This run uses the IHP SG13G2 PDK with a modified .lib file. The gates' delay, capacitance and power values were changed, so the results differ from those of the original IHP SG13G2. The other PDK files (.lef, .gds, wire RC) are unchanged.

## src/rtl/dec_op_pkg.sv

```systemverilog
// -----------------------------------------------------------------------------
// dec_op_pkg
// Shared definitions for the decoded operation selector (dec_op_if).
//   - Operation select codes, which are also the result lane indices.
//   - Operand and result widths.
//   - res_bank_t: one result byte per lane, with lane i at index i.
// -----------------------------------------------------------------------------
package dec_op_pkg;

  localparam logic [1:0] OP_ADD = 2'b00;
  localparam logic [1:0] OP_SUB = 2'b01;
  localparam logic [1:0] OP_MUL = 2'b10;
  localparam logic [1:0] OP_CAT = 2'b11;

  localparam int OPW   = 4;
  localparam int RESW  = 8;
  localparam int NLANE = 4;

  typedef logic [NLANE-1:0][RESW-1:0] res_bank_t;

  // Zero-extend an operand to the result width.
  function automatic logic [RESW-1:0] widen(input logic [OPW-1:0] v);
    return {{(RESW-OPW){1'b0}}, v};
  endfunction

endpackage : dec_op_pkg

```

## src/rtl/dec2to4.sv

```systemverilog
// -----------------------------------------------------------------------------
// dec2to4
// Combinational 2-to-4 decoder with an enable input.
// Ports:
//   EN  in  1  1 = drive the one-hot output, 0 = all outputs low
//   D   in  2  binary select
//   Y   out 4  one-hot decode of D (Y[D] = 1), or all zeros when EN = 0
// -----------------------------------------------------------------------------
module dec2to4 (
  input  logic       EN,
  input  logic [1:0] D,
  output logic [3:0] Y
);

  assign Y = EN ? (4'b0001 << D) : 4'b0000;

endmodule : dec2to4

```

## src/rtl/dec_op_if.sv

```systemverilog
// -----------------------------------------------------------------------------
// dec_op_if
// Operation selector. DEC is decoded to a one-hot lane select. Only the
// selected lane is loaded with its result; every other lane is loaded with
// zero. All outputs are registered, with a latency of one clock.
// Ports:
//   CLK     in   1  rising-edge clock
//   RST     in   1  synchronous, active-high reset; clears all lanes
//   A       in   4  operand A, unsigned
//   B       in   4  operand B, unsigned
//   DEC     in   2  operation select (OP_ADD / OP_SUB / OP_MUL / OP_CAT)
//   ENABLE  in   1  1 = execute the selected operation, 0 = all lanes load 0
//   op0     out  8  lane 0: A + B
//   op1     out  8  lane 1: A - B, modulo 256
//   op2     out  8  lane 2: A * B, unsigned
//   op3     out  8  lane 3: {A, B}
// -----------------------------------------------------------------------------
module dec_op_if
  import dec_op_pkg::*;
(
  input  logic            CLK,
  input  logic            RST,
  input  logic [OPW-1:0]  A,
  input  logic [OPW-1:0]  B,
  input  logic [1:0]      DEC,
  input  logic            ENABLE,
  output logic [RESW-1:0] op0,
  output logic [RESW-1:0] op1,
  output logic [RESW-1:0] op2,
  output logic [RESW-1:0] op3
);

  logic [NLANE-1:0] sel;
  logic [RESW-1:0]  a_w, b_w;
  res_bank_t        op_d, op_q;

  // ENABLE is folded into the decoder, so a disabled block selects no lane.
  dec2to4 u_dec2to4 (
    .EN (ENABLE),
    .D  (DEC),
    .Y  (sel)
  );

  assign a_w = widen(A);
  assign b_w = widen(B);

  // NOTE: op_d is fully assigned before any lane is conditionally overwritten,
  // so no path leaves it unassigned and no latch is inferred.
  always_comb begin
    op_d = '0;
    if (sel[OP_ADD]) op_d[OP_ADD] = a_w + b_w;
    // The 8-bit subtraction wraps, giving the two's complement result for A < B.
    if (sel[OP_SUB]) op_d[OP_SUB] = a_w - b_w;
    // The product of two 4-bit values is at most 225, so 8 bits are enough.
    if (sel[OP_MUL]) op_d[OP_MUL] = a_w * b_w;
    if (sel[OP_CAT]) op_d[OP_CAT] = {A, B};
  end

  // NOTE: Register state is updated with non-blocking assignments only, so
  // every flop samples values from before the edge.
  always_ff @(posedge CLK) begin
    if (RST) begin
      op_q <= '0;
    end else begin
      op_q <= op_d;
    end
  end

  assign op0 = op_q[OP_ADD];
  assign op1 = op_q[OP_SUB];
  assign op2 = op_q[OP_MUL];
  assign op3 = op_q[OP_CAT];

endmodule : dec_op_if

```

## config.mk

```make
export PLATFORM = ihp-sg13g2
export DESIGN_NAME = dec_op_if
export DESIGN_NICKNAME = d
export VERILOG_FILES = /design/src/rtl/dec_op_pkg.sv /design/src/rtl/dec2to4.sv /design/src/rtl/dec_op_if.sv
export SDC_FILE = /design/constraint.sdc
export NUM_CORES = 1
export LEC_CHECK = 0
export CORE_MARGIN = 17
export CORE_UTILIZATION = 45
export CTS_BUF_LIST = sg13g2_buf_2 sg13g2_buf_4 sg13g2_buf_8
export DETAILED_ROUTE_END_ITERATION = 6
export DONT_BUFFER_PORTS = 1
export HOLD_SLACK_MARGIN = 0.05
export LIB_FILES = /design/modified/sg13g2_stdcell_typ_1p20V_25C.lib
export PLACE_DENSITY_LB_ADDON = 0.2
export SETUP_SLACK_MARGIN = 0.15
export SLEW_MARGIN = 20
export SYNTH_ARGS = -nofsm -noshare
export SYNTH_HDL_FRONTEND = slang
export SYNTH_SLANG_ARGS = --single-unit
```

## constraint.sdc

```tcl
create_clock -name CLK -period 1.61 [get_ports CLK]
set_input_delay 0.322 -clock CLK [delete_from_list [all_inputs] [get_ports CLK]]
set_output_delay 0.322 -clock CLK [all_outputs]
set_load 0.05 [all_outputs]
```

## ihp-sg13g2_excerpts/config.mk

```make
# Some lines of ihp-sg13g2/config.mk
# A value set with ?= is a default, which the design's own settings replace.
export DONT_USE_CELLS += \
sg13g2_lgcp_1 \
sg13g2_sighold \
sg13g2_slgcp_1 \
sg13g2_dfrbp_2
export CORE_MARGIN ?= 17.5
export PLACE_DENSITY ?= 0.65
export MIN_ROUTING_LAYER    ?= Metal2
export MAX_ROUTING_LAYER    ?= Metal5
```

## ihp-sg13g2_excerpts/tech.lef

```lef
# Some lines of ihp-sg13g2/lef/sg13g2_tech.lef
LAYER Metal1
  TYPE ROUTING ;
  DIRECTION HORIZONTAL ;
  PITCH 0.42 ;
  WIDTH 0.16 ;
END Metal1
LAYER Metal2
  TYPE ROUTING ;
  DIRECTION VERTICAL ;
  PITCH 0.48 ;
  WIDTH 0.20 ;
END Metal2
LAYER Metal3
  TYPE ROUTING ;
  DIRECTION HORIZONTAL ;
  PITCH 0.42 ;
  WIDTH 0.20 ;
END Metal3
LAYER Metal4
  TYPE ROUTING ;
  DIRECTION VERTICAL ;
  PITCH 0.48 ;
  WIDTH 0.20 ;
END Metal4
LAYER Metal5
  TYPE ROUTING ;
  DIRECTION HORIZONTAL ;
  PITCH 0.42 ;
  WIDTH 0.20 ;
END Metal5
# Some lines of ihp-sg13g2/lef/sg13g2_stdcell.lef
SITE CoreSite
  CLASS CORE ;
  SIZE 0.48 BY 3.78 ;
END CoreSite
```

## ihp-sg13g2_excerpts/setRC.tcl

```tcl
# Some lines of ihp-sg13g2/setRC.tcl
# Resistance in kohm and capacitance in pF, per um of wire. Final timing uses extracted values instead.
set_layer_rc -layer Metal2 -resistance 2.53519E-03 -capacitance 1.69121E-04
set_layer_rc -layer Metal3 -resistance 1.54329E-03 -capacitance 1.82832E-04
set_layer_rc -layer Metal4 -resistance 6.31424E-04 -capacitance 1.66454E-04
set_layer_rc -layer Metal5 -resistance 6.84051E-04 -capacitance 8.57431E-05
set_wire_rc -signal -resistance 2.07259E-03 -capacitance 1.73072E-04
set_wire_rc -clock -resistance 2.48603E-03 -capacitance 1.44812E-04
```

## ihp-sg13g2_excerpts/modified/cells.lib

```liberty
/* modified .lib (not the original values) */
/* An excerpt, not the whole library; the values are the modified ones that the flow read. It holds,
   for a selection of cell families, the type with the most instances after synthesis of run 1. Some
   cells of the worst setup path after synthesis of run 1 are included. Delay tables are given for
   some arcs of that path, cut to the rows and columns near its slews and loads. The other tables
   are samples, cut to their first index points. Other cells, attributes and tables are omitted. */
/* /design/modified/sg13g2_stdcell_typ_1p20V_25C.lib (modified) */
library (sg13g2_stdcell_typ_1p20V_25C) {
  delay_model : table_lookup;
  capacitive_load_unit (1,pf);
  leakage_power_unit : "1pW";
  time_unit : "1ns";
  voltage_unit : "1V";
  nom_voltage : 1.2;
  power_lut_template (POWER_7x7ds1) {
    variable_1 : input_transition_time;
    variable_2 : total_output_net_capacitance;
  }
  lu_table_template (TIMING_DELAY_7x7ds1) {
    variable_1 : input_net_transition;
    variable_2 : total_output_net_capacitance;
  }
  power_lut_template (passive_POWER_7x1ds1) {
    variable_1 : input_transition_time;
  }
  cell (sg13g2_a21oi_1) {
    area : 9.072;
    cell_leakage_power : 67.5414;
    pin (Y) {
      direction : "output";
      function : "!((A1*A2)+B1)";
      timing () {
        related_pin : "A2";
        timing_sense : negative_unate;
        timing_type : combinational;
        cell_fall (TIMING_DELAY_7x7ds1) {
          index_1 ("0.0186, 0.0966");
          index_2 ("0.001, 0.0234");
          values ( \
            "0.054658, 0.172804", \
            "0.0906565, 0.219479" \
          );
        }
      }
    }
    pin (A1) {
      direction : "input";
      capacitance : 0.00316462;
    }
    pin (A2) {
      direction : "input";
      capacitance : 0.00320196;
    }
    pin (B1) {
      direction : "input";
      capacitance : 0.0030222;
    }
  }
  cell (sg13g2_and2_1) {
    area : 9.072;
    cell_leakage_power : 56.4201;
    pin (X) {
      direction : "output";
      function : "(A*B)";
      timing () {
        related_pin : "A";
        timing_sense : positive_unate;
        timing_type : combinational;
        cell_rise (TIMING_DELAY_7x7ds1) {
          index_1 ("0.0186, 0.0966, 0.174");
          index_2 ("0.001, 0.0234, 0.039");
          values ( \
            "0.0570158, 0.116171, 0.153755", \
            "0.084699, 0.144691, 0.18221", \
            "0.102865, 0.163568, 0.201281" \
          );
        }
      }
    }
    pin (A) {
      direction : "input";
      capacitance : 0.00289852;
    }
    pin (B) {
      direction : "input";
      capacitance : 0.00289118;
    }
  }
  cell (sg13g2_buf_1) {
    area : 7.2576;
    cell_leakage_power : 77.2219;
    pin (X) {
      direction : "output";
      function : "A";
    }
    pin (A) {
      direction : "input";
      capacitance : 0.00296504;
    }
  }
  cell (sg13g2_buf_8) {
    area : 23.5872;
    pin (X) {
      direction : "output";
      function : "A";
      timing () {
        related_pin : "A";
        timing_sense : positive_unate;
        timing_type : combinational;
        cell_rise (TIMING_DELAY_7x7ds1) {
          index_1 ("0.0186, 0.0966");
          index_2 ("0.001, 0.1872, 0.312");
          values ( \
            "0.0553117, 0.127424, 0.170852", \
            "0.0927417, 0.166018, 0.209299" \
          );
        }
      }
    }
    pin (A) {
      direction : "input";
      capacitance : 0.0112212;
    }
  }
  cell (sg13g2_dfrbpq_1) {
    area : 48.9888;
    cell_leakage_power : 245.048;
    pin (Q) {
      direction : "output";
      function : "IQ";
      timing () {
        related_pin : "CLK";
        timing_sense : non_unate;
        timing_type : rising_edge;
        cell_rise (TIMING_DELAY_7x7ds1) {
          index_1 ("0.0186, 0.0966");
          index_2 ("0.001, 0.0234");
          values ( \
            "0.256352, 0.363352", \
            "0.317968, 0.425911" \
          );
        }
      }
    }
    pin (CLK) {
      direction : "input";
      capacitance : 0.00365598;
      internal_power () {
        rise_power (passive_POWER_7x1ds1) {
          index_1 ("0.0186, 0.0966, 0.174");
          values ( \
            "0.0198842, 0.0191889, 0.0192364" \
          );
        }
      }
    }
    pin (D) {
      direction : "input";
      capacitance : 0.0018739;
    }
    pin (RESET_B) {
      direction : "input";
      capacitance : 0.00671439;
    }
    ff (IQ,IQN) {
      clear : "RESET_B'";
      clocked_on : "CLK";
      next_state : "D";
    }
  }
  cell (sg13g2_inv_1) {
    area : 5.4432;
    cell_leakage_power : 49.1425;
    pin (Y) {
      direction : "output";
      function : "!(A)";
      timing () {
        related_pin : "A";
        timing_sense : negative_unate;
        timing_type : combinational;
        cell_rise (TIMING_DELAY_7x7ds1) {
          index_1 ("0.0186, 0.0966, 0.174");
          index_2 ("0.001, 0.0234, 0.039");
          values ( \
            "0.0316696, 0.130741, 0.197331", \
            "0.0613434, 0.196164, 0.265407", \
            "0.0761673, 0.247986, 0.325305" \
          );
        }
      }
    }
    pin (A) {
      direction : "input";
      capacitance : 0.00372769;
    }
  }
  cell (sg13g2_mux2_1) {
    area : 18.144;
    cell_leakage_power : 201.998;
    pin (X) {
      direction : "output";
      function : "(!S*A0)+(S*A1)";
      timing () {
        related_pin : "A0";
        timing_sense : positive_unate;
        timing_type : combinational;
        cell_rise (TIMING_DELAY_7x7ds1) {
          index_1 ("0.0186, 0.0966");
          index_2 ("0.001, 0.0234");
          values ( \
            "0.0715415, 0.135491", \
            "0.103701, 0.167952" \
          );
        }
      }
    }
    pin (A0) {
      direction : "input";
      capacitance : 0.00417083;
    }
    pin (A1) {
      direction : "input";
      capacitance : 0.00432692;
    }
    pin (S) {
      direction : "input";
      capacitance : 0.00757546;
    }
  }
  cell (sg13g2_nand2_1) {
    area : 7.2576;
    cell_leakage_power : 60.9342;
    pin (Y) {
      direction : "output";
      function : "!(A*B)";
    }
    pin (A) {
      direction : "input";
      capacitance : 0.00380943;
    }
    pin (B) {
      direction : "input";
      capacitance : 0.00393112;
    }
  }
  cell (sg13g2_nand2b_1) {
    area : 9.072;
    pin (Y) {
      direction : "output";
      function : "!(!A_N*B)";
      timing () {
        related_pin : "A_N";
        timing_sense : positive_unate;
        timing_type : combinational;
        cell_rise (TIMING_DELAY_7x7ds1) {
          index_1 ("0.0186, 0.0966");
          index_2 ("0.001, 0.0234");
          values ( \
            "0.0541735, 0.122266", \
            "0.0888587, 0.157544" \
          );
        }
      }
    }
    pin (A_N) {
      direction : "input";
      capacitance : 0.00295968;
    }
    pin (B) {
      direction : "input";
      capacitance : 0.00399349;
    }
  }
  cell (sg13g2_nor2_1) {
    area : 7.2576;
    cell_leakage_power : 51.4126;
    pin (Y) {
      direction : "output";
      function : "!(A+B)";
    }
    pin (A) {
      direction : "input";
      capacitance : 0.00386166;
    }
    pin (B) {
      direction : "input";
      capacitance : 0.00370721;
    }
  }
  cell (sg13g2_nor3_1) {
    area : 9.072;
    pin (Y) {
      direction : "output";
      function : "!(A+B+C)";
      timing () {
        related_pin : "A";
        timing_sense : negative_unate;
        timing_type : combinational;
        cell_rise (TIMING_DELAY_7x7ds1) {
          index_1 ("0.0186, 0.0966");
          index_2 ("0.001, 0.0234");
          values ( \
            "0.118221, 0.424427", \
            "0.157604, 0.466595" \
          );
        }
      }
    }
    pin (A) {
      direction : "input";
      capacitance : 0.00382394;
    }
    pin (B) {
      direction : "input";
      capacitance : 0.00383827;
    }
    pin (C) {
      direction : "input";
      capacitance : 0.00368143;
    }
  }
  cell (sg13g2_o21ai_1) {
    area : 9.072;
    cell_leakage_power : 48.1232;
    pin (Y) {
      direction : "output";
      function : "!((A1+A2)*B1)";
      timing () {
        related_pin : "A1";
        timing_sense : negative_unate;
        timing_type : combinational;
        cell_fall (TIMING_DELAY_7x7ds1) {
          index_1 ("0.0186, 0.0966");
          index_2 ("0.001, 0.0234");
          values ( \
            "0.0421719, 0.128659", \
            "0.0666231, 0.160665" \
          );
        }
      }
      internal_power () {
        related_pin : "B1";
        rise_power (POWER_7x7ds1) {
          index_1 ("0.0186, 0.0966");
          index_2 ("0.001, 0.0234");
          values ( \
            "0.00350406, 0.00456667", \
            "0.00318673, 0.00407831" \
          );
        }
      }
    }
    pin (A1) {
      direction : "input";
      capacitance : 0.00502361;
    }
    pin (A2) {
      direction : "input";
      capacitance : 0.00497749;
    }
    pin (B1) {
      direction : "input";
      capacitance : 0.00478235;
    }
  }
  cell (sg13g2_or2_1) {
    area : 9.072;
    cell_leakage_power : 51.7028;
    pin (X) {
      direction : "output";
      function : "(A+B)";
      timing () {
        related_pin : "A";
        timing_sense : positive_unate;
        timing_type : combinational;
        cell_rise (TIMING_DELAY_7x7ds1) {
          index_1 ("0.0186, 0.0966");
          index_2 ("0.001, 0.0234");
          values ( \
            "0.0620034, 0.134575", \
            "0.102883, 0.176031" \
          );
        }
      }
    }
    pin (A) {
      direction : "input";
      capacitance : 0.00338219;
    }
    pin (B) {
      direction : "input";
      capacitance : 0.00314705;
    }
  }
  cell (sg13g2_tiehi) {
    area : 7.2576;
    cell_leakage_power : 47.0335;
    pin (L_HI) {
      direction : "output";
      function : "1";
    }
  }
  cell (sg13g2_xnor2_1) {
    area : 14.5152;
    cell_leakage_power : 134.389;
    pin (Y) {
      direction : "output";
      function : "!(A^B)";
      timing () {
        related_pin : "A";
        timing_sense : non_unate;
        timing_type : combinational;
        cell_rise (TIMING_DELAY_7x7ds1) {
          index_1 ("0.0186, 0.0966, 0.174");
          index_2 ("0.001, 0.0234, 0.039");
          values ( \
            "0.0484125, 0.165909, 0.245949", \
            "0.0729246, 0.194539, 0.274902", \
            "0.088152, 0.219267, 0.300324" \
          );
        }
      }
      internal_power () {
        related_pin : "B";
        rise_power (POWER_7x7ds1) {
          index_1 ("0.0186, 0.0966");
          index_2 ("0.001, 0.0234, 0.039");
          values ( \
            "0.0111365, 0.0110902, 0.0108376", \
            "0.0106645, 0.0108852, 0.0108315" \
          );
        }
      }
    }
    pin (A) {
      direction : "input";
      capacitance : 0.00579044;
    }
    pin (B) {
      direction : "input";
      capacitance : 0.00524096;
    }
  }
}
```

(results with the modified .lib)
After elaboration in Yosys (flattened, before gate mapping)
Cells that the tools add are included.

operators by class
  muxes and demuxes = 1
  bitwise operators = 4
  shift-type cells = 1
  reduce and logical (&&, ||, !) cells = 4
  $mul = 1
  $add $sub $neg = 2

operators by type and width
  kind                                             count
  multiplier 4 x 4 -> 8 bit                        1
  OR reduction 2 bit                               4
  adder 4 x 4 -> 5 bit                             1
  subtractor 4 x 4 -> 5 bit                        1
  2-to-1 mux 4 bit                                 1
  inverter 1 bit                                   4
  left shift 1 x 2 -> 4 bit, first input constant  1

word-level totals
  bits of input ports = 13
  logic and storage cells = 17
  flip-flop bits (word level) = 32

Longest topological paths before layout
Gate-level depths: netlist of run 1.

  word-level depth = 4
  mapped depth = 9
  gate-level depth less buffers = 7

By module
From an unflattened synthesis of run 1, not the netlist that was laid out.

second synthesis, totals
  cells, all modules = 207
  area total of the unflattened synthesis = 3140.5 um^2

modules (own cells, without submodules)
  module     cells an instance  times used  sequential area each (um^2)  area each (um^2)
  dec_op_if  201                1           1273.7                       3082.5
  dec2to4    6                  1           0.0                          58.1

Worst setup path before layout of run 1
OpenSTA, ideal clock, no wires.

  path type = input -> register
  from = in A[2]
  to = reg op_q, in the netlist op2[7]
  data required time = 1360 ps
  data arrival time = 1439 ps
  path buffers = 2
  stages on the path = 9
  slack = -79 ps
  path through = buf_8 -> nand2b_1 -> a21oi_1 -> a221oi_1 -> buf_2 -> o21ai_1 -> a221oi_1 -> a21oi_1 -> nor3_1

between the ends
  longest elaborated chain between the ends = 1

ends and longest elaborated chain
  element                    line             source
  from (decl)                dec_op_if.sv:23  input logic [OPW-1:0] A,
  multiplier 4 x 4 -> 8 bit  dec_op_if.sv:55  if (sel[OP_MUL]) op_d[OP_MUL] = a_w * b_w;
  to (signal assigned)       dec_op_if.sv:65  op_q <= op_d;
  to (decl)                  dec_op_if.sv:35  res_bank_t op_d, op_q;

Every way passes these cells.
A chain may end at the register's enable or synchronous reset.

Worst setup path in the final report of run 1
  from = in B[1]
  to = reg op_q, in the netlist op2[6]

between the ends
  longest elaborated chain between the ends = 1

ends and longest elaborated chain
  element                    line             source
  from (decl)                dec_op_if.sv:24  input logic [OPW-1:0] B,
  multiplier 4 x 4 -> 8 bit  dec_op_if.sv:55

Every way passes these cells.

Cells and area after synthesis of run 1, for the excerpt's cell types
instances and area
  cell type         count  area of all instances (um^2)
  dfrbpq_1          26     1273.7
  nand2_1           20     145.2
  o21ai_1           17     154.2
  and2_1            16     145.2
  xnor2_1           15     217.7
  a21oi_1           15     136.1
  nor2_1            15     108.9
  buf_1             9      65.3
  inv_1             8      43.5
  nand2b_1          5      45.4
  buf_8             2      47.2
  or2_1             2      18.1
  mux2_1            1      18.1
  nor3_1            1      9.1
  tiehi             1      7.3
  other types (16)  48     564.2
  total             201    2999.1

Slew, load and delay along the worst setup path after synthesis of run 1
OpenSTA, ideal clock, no wires.

start of the path
  path type = input -> register
  input arrival = 0.3220 ns

arc by arc
  cell type  arc       transitions   slew at the input (ns)  fanout  load (pF)  cell delay (ns)
  buf_8      A -> X    rise -> rise  0.0000                  10      0.0400     0.0614
  nand2b_1   A_N -> Y  rise -> rise  0.0321                  1       0.0032     0.0670
  a21oi_1    A2 -> Y   rise -> fall  0.0274                  1       0.0031     0.0699
  a221oi_1   A2 -> Y   fall -> rise  0.0554                  1       0.0035     0.1940
  buf_2      A -> X    rise -> rise  0.1436                  6       0.0262     0.1465
  o21ai_1    A1 -> Y   rise -> fall  0.0668                  2       0.0063     0.0788
  a221oi_1   B2 -> Y   fall -> rise  0.0553                  2       0.0091     0.2416
  a21oi_1    B1 -> Y   rise -> fall  0.2281                  1       0.0039     0.0940
  nor3_1     A -> Y    fall -> rise  0.0857                  1       0.0019     0.1639

end of the path
  data arrival time = 1.4392 ns
  data required time = 1.3604 ns
  slack = -0.0789 ns

(results with the modified .lib)
==> key figures, run 1 <==
Status
  – Status: completed

Power and ir drop
  – Switching share of total power: 12.95%
  – P_leak: 155.6 nW
  – Pint: 1.927 mW
  – Comb power frac: 10.2%
  – Clock power share: 16.8%
  – Tot Pwr: 2.214 mW
  – Pwr Density: 667.6 mW/mm^2
  – Worst vdd ir: 2.856 mV
  – Sequential power share: 72.9%
  – Psw: 286.8 uW

STA
  – Worst hold slack: 211.6 ps
  – Final setup viols: 0
  – Minimum clock period: 1406 ps
  – Worst-margin pin slew: 410.1 ps
  – Pins over their fanout limit: 0
  – Fmax: 711.1 MHz
  – Pins Over Slew Limit: 0
  – Final setup TNS: 0 ps
  – Slew headroom: 83.65%
  – Fin worst setup slack: 203.7 ps
  – Final hold vios: 0
  – RSZ-0062 raised after global routing: yes
  – Fin crit share: 87.35%

Logic synthesis
  – Complex-gate fraction of the synthesized area: 14.03%
  – #FFs+latches synth: 26
  – Cell variety after synth: 31
  – Main synth FF type: dfrbpq_1
  – Top post-synthesis cells by area: dfrbpq_1 (42%), xnor2_1 (7.3%), o21ai_1 (5.1%)
  – Seq/Total Area, Yosys: 42.47%
  – Syn avg cell area: 14.92 um^2
  – Mapped cell area: 0.002999 mm^2
  – Post-synth top area cell: dfrbpq_1
  – Largest family of logic cells by synthesized area: simple AND/OR/NAND/NOR gates
  – Share of the synthesized area in the top cell type: 42.47%
  – Mux contribution to synthesized area: 0.6050%
  – Simple-Gate Fraction of Synth Area: 25.05%
  – Gate Count Post-Synth: 201
  – Yosys warns: 1
  – Xor/xnor share of the synthesized area: 9.680%

Die
  – Core area: 0.006439 mm^2
  – Die width: 115.6 um
  – Die Span Y: 115.6 um
  – Die Area: 0.01337 mm^2
  – IO Pins: 45
  – Initial core utilization: 46.58%
  – Row count: 21
  – Tap cells: 0

GRT
  – Largest net degree at the start of global routing: 20
  – First-pass GRT wire length: 8.848 mm
  – Congestion Overflow GR: 0
  – Initial antenna violation count: 0
  – Number of global-route vias before repair: 1360
  – Gr usage total: 5.767%

Clocking
  – CTS Buf Count: 5
  – Longest Clk Path Bufs: 2
  – Max H-tree Level: 2
  – Worst-path clk slew: 50 ps
  – TritonCTS clock tree: built
  – Clock sinks: 26
  – Root Buffer Master: buf_4
  – # hold bufs at CTS: 0

Placed design
  – Placed Area: 0.003206 mm^2
  – Post-DP HPWL: 4.280 mm
  – Post-place setup slack: -56.65 ps
  – Placed cell count: 235
  – GPL Wtd Cong: 0.5106
  – Port Buffers: 0

Worst setup path
  – CP arrival: 1390 ps
  – CP Launch Type: primary input
  – Crit end category: register
  – Worst EP required: 1590 ps
  – Crit Path Max Fanout: 16
  – Setup CP Type: in2reg

Final layout
  – Area Growth Syn to Fin: 10.59%
  – Share of post-route cells with drive strength above 1: 8.264%
  – N_diodes: 0
  – Cell Count, Final, Fillers Out: 242
  – Final Util: 51.51%
  – Commonest cells after routing, fill and taps aside: dfrbpq_1 (26), tiehi (26), buf_1 (22)
  – FILL cells: 394
  – Fin area: 0.003317 mm^2
  – Nets: 255

Drt
  – Vias per inst: 5.694
  – Post-Route WL: 5.485 mm
  – First drt pass iteration count: 4
  – Detailed Route Iter0 Violations: 129
  – DRC: 0
  – Final ANT Viol Nets: 0
  – Vias: 1378
  – Routed length per instance: 22.67 um

Hold path
  – Worst hold-check path type: in2reg

Flow run
  – Max_cap viols: 0
## layout make-up
class	instances	area, um^2	share of cell area, %
tie cells	29	210.5	6.346
clock buffers	5	72.58	2.188
repair buffers	25	186.9	5.635
multi-input cells	147	1517	45.73
inverters	8	45.36	1.368
flip-flops and latches	26	1274	38.40
clock inverters	2	10.89	0.3282
## cells by family (layout without fill, tap and decap cells)
family / Yosys count / count (layout)
AOI/OAI and AO/OA: 42 / 42
muxes: 1 / 1
xor gates and xnor gates: 20 / 20
buffers and inverters: 26 / 40
and+or+nand+nor: 84 / 84
DFF: 26 / 26
other: 2 / 29
## layer usage
| metal | wire length [um] | part of all wire [%] | GRT usage [%] |
|---|---|---|---|
| Metal2 | 2923 | 53 | 15.32 |
| Metal3 | 2449 | 45 | 8.642 |
| Metal4 | 112 | 2.0 | 0 |
| Metal5 | 0 | 0 | 0 |
## sequential cells by signal, summed over array words and instances (netlist names)
name,flops
op0,5
op2,8
op1,5
op3,8
## cell usage after synthesis (all sizes together), types with 3 or more instances
cell type and instances:
nor2 15, xor2 5, o21ai 17, a21o 4, nand2 23, xnor2 15
buf 18, inv 8, a21oi 15, nand3b 3, and2 16, nand4 3
nor2b 7, and3 3, a221oi 4, dfrbpq 26, nor3 3, nand2b 5
## worst paths after layout
path / slack, ps / from / cells past startpoint / to
worst max-delay path: 200 / B[1] / 9 / op2[6]
worst min-delay path: 210 / A[3] / 1 / op3[7]
## power by group through the flow
stage	clock network, mW	registers (mW)	logic, mW
final	0.373	1.61	0.227
after global placement	0	1.64	0.218
after detailed placement	0	1.64	0.221
after floorplan	0	1.64	0.223
after CTS	0.382	1.61	0.222
after global routing	0.403	1.61	0.246
## worst max-delay path, cell delays in order
cell      delay [ps]
nand3b_1          70
nand3_1           80
a221oi_1         210
buf_2            140
o21ai_1           70
a221oi_1         220
buf_1            120
xor2_1            60
nor2_1           100
## timing repair
action                     in CTS  in global routing
resized for setup               0                  5
setup buffers                   0                  0
setup endpoints to repair       0                  4
hold endpoints to repair        0                  0
No activity file was read; power rests on OpenSTA's default activity.
==> run 2, diff against run 1 <==
CORE_ASPECT_RATIO = 0.7   (was unset)
CORE_UTILIZATION = 49   (was 45)
(results with the modified .lib)
==> run 2 against run 1 <==
  * Global-route usage up 0.81 points
  * Core utilization up 8.0 points
  * Clock power barely moved
  * Cell count is 0.41% lower
  * Cell area rose by 0.98%
  * First-iteration DRC count is 20% higher
  * Non-clock buffer count is 1 lower
  * Wire length rose by 5.4%
  * Maximum frequency fell by 7.4%
  * Sequential power barely moved
  * Highest routed layer is now Metal5
  * Critical path depth rose by 2
  * Die area fell by 5.2%
==> key figures, run 2 (synthesis gave the netlist of run 1 again) <==
STA
  – RSZ-0062 raised after global routing: yes (unchanged)
  – Minimum clock period: 1519 ps (was 1406 ps)
  – Final setup viols: 0 (unchanged)
  – Pins Over Slew Limit: 0 (unchanged)
  – Final setup TNS: 0 ps (unchanged)
  – Pins over their fanout limit: 0 (unchanged)
  – Fin crit share: 94.35% (was 87.35%)
  – Worst hold slack: 204.6 ps (was 211.6 ps)
  – Worst-margin pin slew: 411.4 ps (was 410.1 ps)
  – Fmax: 658.3 MHz (was 711.1 MHz)
  – Slew headroom: 83.59% (was 83.65%)
  – Final hold vios: 0 (unchanged)

Die
  – Core area: 0.005632 mm^2 (was 0.006439 mm^2)
  – Tap cells: 0 (unchanged)
  – Row count: 16 (was 21)
  – Initial core utilization: 53.25% (was 46.58%)
  – IO Pins: 45 (unchanged)
  – Die Span Y: 99.46 um (was 115.6 um)
  – Die Area: 0.01268 mm^2 (was 0.01337 mm^2)
  – Die width: 127.5 um (was 115.6 um)

Drt
  – Routed length per instance: 23.99 um (was 22.67 um)
  – Post-Route WL: 5.782 mm (was 5.485 mm)
  – DRC: 0 (unchanged)
  – Vias: 1417 (was 1378)
  – Final ANT Viol Nets: 0 (unchanged)
  – Vias per inst: 5.880 (was 5.694)
  – First drt pass iteration count: 4 (unchanged)
  – Detailed Route Iter0 Violations: 155 (was 129)

Final layout
  – Commonest cells after routing, fill and taps aside: dfrbpq_1 (26), tiehi (26), nand2_1 (18), buf_1 (18), o21ai_1 (17) (was dfrbpq_1 (26), tiehi (26), buf_1 (22))
  – Fin area: 0.003349 mm^2 (was 0.003317 mm^2)
  – Nets: 254 (was 255)
  – Area Growth Syn to Fin: 11.68% (was 10.59%)
  – Share of post-route cells with drive strength above 1: 9.959% (was 8.264%)
  – Cell Count, Final, Fillers Out: 241 (was 242)
  – N_diodes: 0 (unchanged)

Worst setup path
  – Top delay family on crit path: compound AO/OA/AOI/OAI gates (unchanged)
  – Critical path cell sequence: a21o_1 -> o21ai_1 -> a221oi_1 -> buf_2 -> buf_2 -> buf_8 -> buf_8 -> xnor2_1 -> nand2_1 -> a221oi_1 -> or2_1 (was nand3b_1 -> nand3_1 -> a221oi_1 -> buf_2 -> o21ai_1 -> a221oi_1 -> buf_1 -> xor2_1 -> nor2_1)
  – Crit end category: register (unchanged)
  – CP Launch Type: primary input (unchanged)
  – CP peak stage delay: 200 ps (was 220 ps)
  – Worst EP required: 1630 ps (was 1590 ps)
  – Critical-path top delay cell: a221oi_1 (unchanged)
  – Crit Path Max Fanout: 14 (was 16)
  – Setup CP Type: in2reg (unchanged)
  – CP arrival: 1540 ps (was 1390 ps)
  – Worst path bufs/invs: 4 (was 2)

Placed design
  – Port Buffers: 0 (unchanged)
  – Placed Area: 0.003179 mm^2 (was 0.003206 mm^2)
  – Placed cell count: 231 (was 235)
  – Post-DP HPWL: 4.625 mm (was 4.280 mm)
  – GPL Wtd Cong: 0.4809 (was 0.5106)

Clocking
  – TritonCTS clock tree: built (unchanged)
  – Root Buffer Master: buf_4 (unchanged)
  – CTS Buf Count: 5 (unchanged)
  – Worst-path clk slew: 60 ps (was 50 ps)
  – Longest Clk Path Bufs: 2 (unchanged)
  – Clock sinks: 26 (unchanged)
  – Max H-tree Level: 2 (unchanged)
  – # hold bufs at CTS: 0 (unchanged)

GRT
  – First-pass GRT wire length: 9.237 mm (was 8.848 mm)
  – Largest net degree at the start of global routing: 20 (unchanged)
  – Gr usage total: 6.580% (was 5.767%)
  – Initial antenna violation count: 0 (unchanged)
  – Congestion Overflow GR: 0 (unchanged)
  – Number of global-route vias before repair: 1454 (was 1360)

Power and ir drop
  – Tot Pwr: 2.241 mW (was 2.214 mW)
  – Pwr Density: 669.2 mW/mm^2 (was 667.6 mW/mm^2)
  – Worst vdd ir: 2.984 mV (was 2.856 mV)
  – P_leak: 119.0 nW (was 155.6 nW)

Hold path
  – Worst hold-check path type: in2reg (unchanged)

Status
  – Status: completed (unchanged)

Flow run
  – Max_cap viols: 0 (unchanged)
-- run 2: changes by cell type in the layout (fill, tap and decap cells not counted) --
cell | before | now
buf_1 | 22 | 18
buf_8 | 0 | 2
a21oi_1 | 13 | 12
a21oi_2 | 2 | 3
buf_2 | 3 | 4
-- run 2: what timing repair did --
item | 4_1_cts | 5_1_grt
pin swaps | 5 | 9
setup endpoints to repair | 2 | 5
setup buffers | 2 | 1
resized for setup | 4 | 5
cloned | 0 | 0
-- run 2: where the power goes --
group,switching (mW),internal (mW)
sequential,0.0218,1.59
clock,0.160,0.216
combinational,0.116,0.135
total,0.298,1.94
-- run 2: final timing paths --
| kind | from | endpoint | slack (ps) | cells past startpoint |
|---|---|---|---|---|
| setup / recovery | A[0] | op2[5] | 90 | 11 |
| hold / removal | B[2] | op3[2] | 200 | 1 |
-- run 2: metal layers --
metal,GRT usage (%),wire length [um]
Metal3,10.66,2661
Metal2,16.05,2809
Metal5,0,14
Metal4,0.3472,297
-- run 2: stage by stage --
step / setup slack (ps) / util (%)
after floorplan: 13.55 / -
after global placement: -140.1 / 56.44
after detailed placement: -282.8 / 56.44
after CTS: 93.58 / 58.57
after global routing: 15.75 / 59.47
final: 90.98 / 59.47
-- run 2: cell type report --
type	count	area, um^2
clock buffer	5	72.58
sequential	26	1274
multi-input combinational	147	1522
inverter	8	45.36
tie	29	210.5
timing repair buffer	24	214.1
fill	308	2283
clock inverter	2	10.89
==> run 3, diff against run 2 <==
CORE_MARGIN = unset   (was 17)
RECOVER_POWER = 100   (was unset)
(results with the modified .lib)
==> run 3 against run 2 <==
  * Sequential power hardly changed
  * Power decreased by 0.30%
  * Critical path depth down 2
  * Non-clock buffer count is 1 higher
  * Wire length is 4.2% higher
  * Die area increased by 1.8%
  * Global-route usage about the same
  * Sequential share of layout area is 0.23 points higher
  * First-iteration DRC count increased by 21%
  * Worst hold slack about the same
  * Maximum frequency is essentially flat
  * Worst setup slack improved by 1.3 ps
==> key figures, run 3 (synthesis gave the netlist of run 1 again) <==
GRT
  – First-pass GRT wire length: 9.266 mm (was 9.237 mm)
  – Largest net degree at the start of global routing: 20 (unchanged)
  – Gr usage total: 6.625% (was 6.580%)
  – Congestion Overflow GR: 0 (unchanged)
  – Initial antenna violation count: 0 (unchanged)
  – Number of global-route vias before repair: 1397 (was 1454)

Worst setup path
  – Worst EP required: 1620 ps (was 1630 ps)
  – Crit Path Max Fanout: 19 (was 14)
  – Critical path cell sequence: nand2b_1 -> a21oi_2 -> a221oi_1 -> buf_1 -> buf_1 -> a21oi_1 -> or3_1 -> a221oi_1 -> or2_1 (was a21o_1 -> o21ai_1 -> a221oi_1 -> buf_2 -> buf_2 -> buf_8 -> buf_8 -> xnor2_1 -> nand2_1 -> a221oi_1 -> or2_1)
  – Setup CP Type: in2reg (unchanged)
  – Critical-path top delay cell: a221oi_1 (unchanged)
  – Critical Path Source: A[2] (was A[0])
  – CP Launch Type: primary input (unchanged)
  – Top delay family on crit path: compound AO/OA/AOI/OAI gates (unchanged)
  – Crit end category: register (unchanged)
  – CP arrival: 1530 ps (was 1540 ps)
  – CP peak stage delay: 200 ps (about the same)
  – Worst path bufs/invs: 2 (was 4)

Clocking
  – Max H-tree Level: 2 (unchanged)
  – CTS Buf Count: 5 (unchanged)
  – # hold bufs at CTS: 0 (unchanged)
  – Root Buffer Master: buf_4 (unchanged)
  – Longest Clk Path Bufs: 2 (unchanged)
  – TritonCTS clock tree: built (unchanged)
  – Worst-path clk slew: 60 ps (about the same)
  – Clock sinks: 26 (unchanged)

Final layout
  – FILL cells: 314 (was 308)
  – Nets: 255 (was 254)
  – Share of post-route cells with drive strength above 1: 8.264% (was 9.959%)
  – N_diodes: 0 (unchanged)
  – Cell Count, Final, Fillers Out: 242 (was 241)
  – Area Growth Syn to Fin: 11.01% (was 11.68%)
  – Commonest cells after routing, fill and taps aside: dfrbpq_1 (26), tiehi (26), buf_1 (22) (was dfrbpq_1 (26), tiehi (26), nand2_1 (18), buf_1 (18), o21ai_1 (17))

Power and ir drop
  – Pwr Density: 671.1 mW/mm^2 (was 669.2 mW/mm^2)
  – Tot Pwr: 2.234 mW (was 2.241 mW)
  – P_leak: 118.2 nW (was 119.0 nW)
  – Worst vdd ir: 7.453 mV (was 2.984 mV)

STA
  – Pins Over Slew Limit: 0 (unchanged)
  – Final setup viols: 0 (unchanged)
  – Fmax: 658.9 MHz (was 658.3 MHz)
  – Worst-margin pin slew: 413.9 ps (was 411.4 ps)
  – Pins over their fanout limit: 0 (unchanged)
  – Final hold vios: 0 (unchanged)
  – RSZ-0062 raised after global routing: yes (unchanged)
  – Worst hold slack: 204.6 ps (about the same)
  – Minimum clock period: 1518 ps (was 1519 ps)
  – Slew headroom: 83.49% (was 83.59%)
  – Fin crit share: 94.27% (was 94.35%)

Drt
  – Routed length per instance: 24.90 um (was 23.99 um)
  – Vias per inst: 6.017 (was 5.880)
  – Detailed Route Iter0 Violations: 187 (was 155)
  – DRC: 0 (unchanged)
  – Post-Route WL: 6.025 mm (was 5.782 mm)
  – Final ANT Viol Nets: 0 (unchanged)
  – Vias: 1456 (was 1417)
  – First drt pass iteration count: 4 (unchanged)

Die
  – Row count: 16 (unchanged)
  – Initial core utilization: 53.25% (unchanged)
  – Die Area: 0.01291 mm^2 (was 0.01268 mm^2)
  – IO Pins: 45 (unchanged)
  – Die width: 128.5 um (was 127.5 um)
  – Tap cells: 0 (unchanged)
  – Die Span Y: 100.5 um (was 99.46 um)
  – Core area: 0.005632 mm^2 (unchanged)

Placed design
  – Placed cell count: 232 (was 231)
  – Post-DP HPWL: 4.745 mm (was 4.625 mm)
  – Port Buffers: 0 (unchanged)
  – GPL Wtd Cong: 0.4852 (was 0.4809)

Status
  – Status: completed (unchanged)

Hold path
  – Worst hold-check path type: in2reg (unchanged)
  – Hold_sp: A[2] (was B[2])

Flow run
  – Max_cap viols: 0 (unchanged)
run 3: cell type report:
type,count,area (um^2),share of cell area (%)
Multi-Input combinational cell,147,1508,45.29
Sequential cell,26,1274,38.26
Tie cell,29,210.5,6.322
Timing Repair Buffer,25,206.8,6.213
Clock buffer,5,72.58,2.180
Inverter,8,47.17,1.417
Clock inverter,2,10.89,0.3270
run 3: per-stage QoR:
step	TNS, ps	util (%)	setup slack [ps]	instance area (um^2)
floorplan	0	-	13.55	3239
global placement	-72.91	56.83	-49.69	3201
detailed placement	-180.9	56.83	-66.60	3201
CTS	0	58.31	157.6	3284
global route	0	59.12	30.55	3329
finish	0	59.12	92.31	3329
run 3: worst paths after layout:
path,cells after the start,end,slack [ps]
worst max-delay path,9,op2[5],90
worst min-delay path,1,op3[6],200
run 3: layer usage:
| layer | wire length (um) | global-route usage, % |
|---|---|---|
| Metal2 | 2920 | 16.64 |
| Metal3 | 2711 | 10.28 |
| Metal4 | 361 | 0.4937 |
| Metal5 | 32 | 0 |
run 3: timing repair:
action,4_1_cts,5_1_grt
setup buffers,0,3
gates resized for setup,0,6
setup endpoints to repair,0,4
run 3: report_power, final:
part	switching, mW	internal, mW
combinational	0.116	0.129
sequential	0.0219	1.59
clock	0.160	0.216
total	0.298	1.94
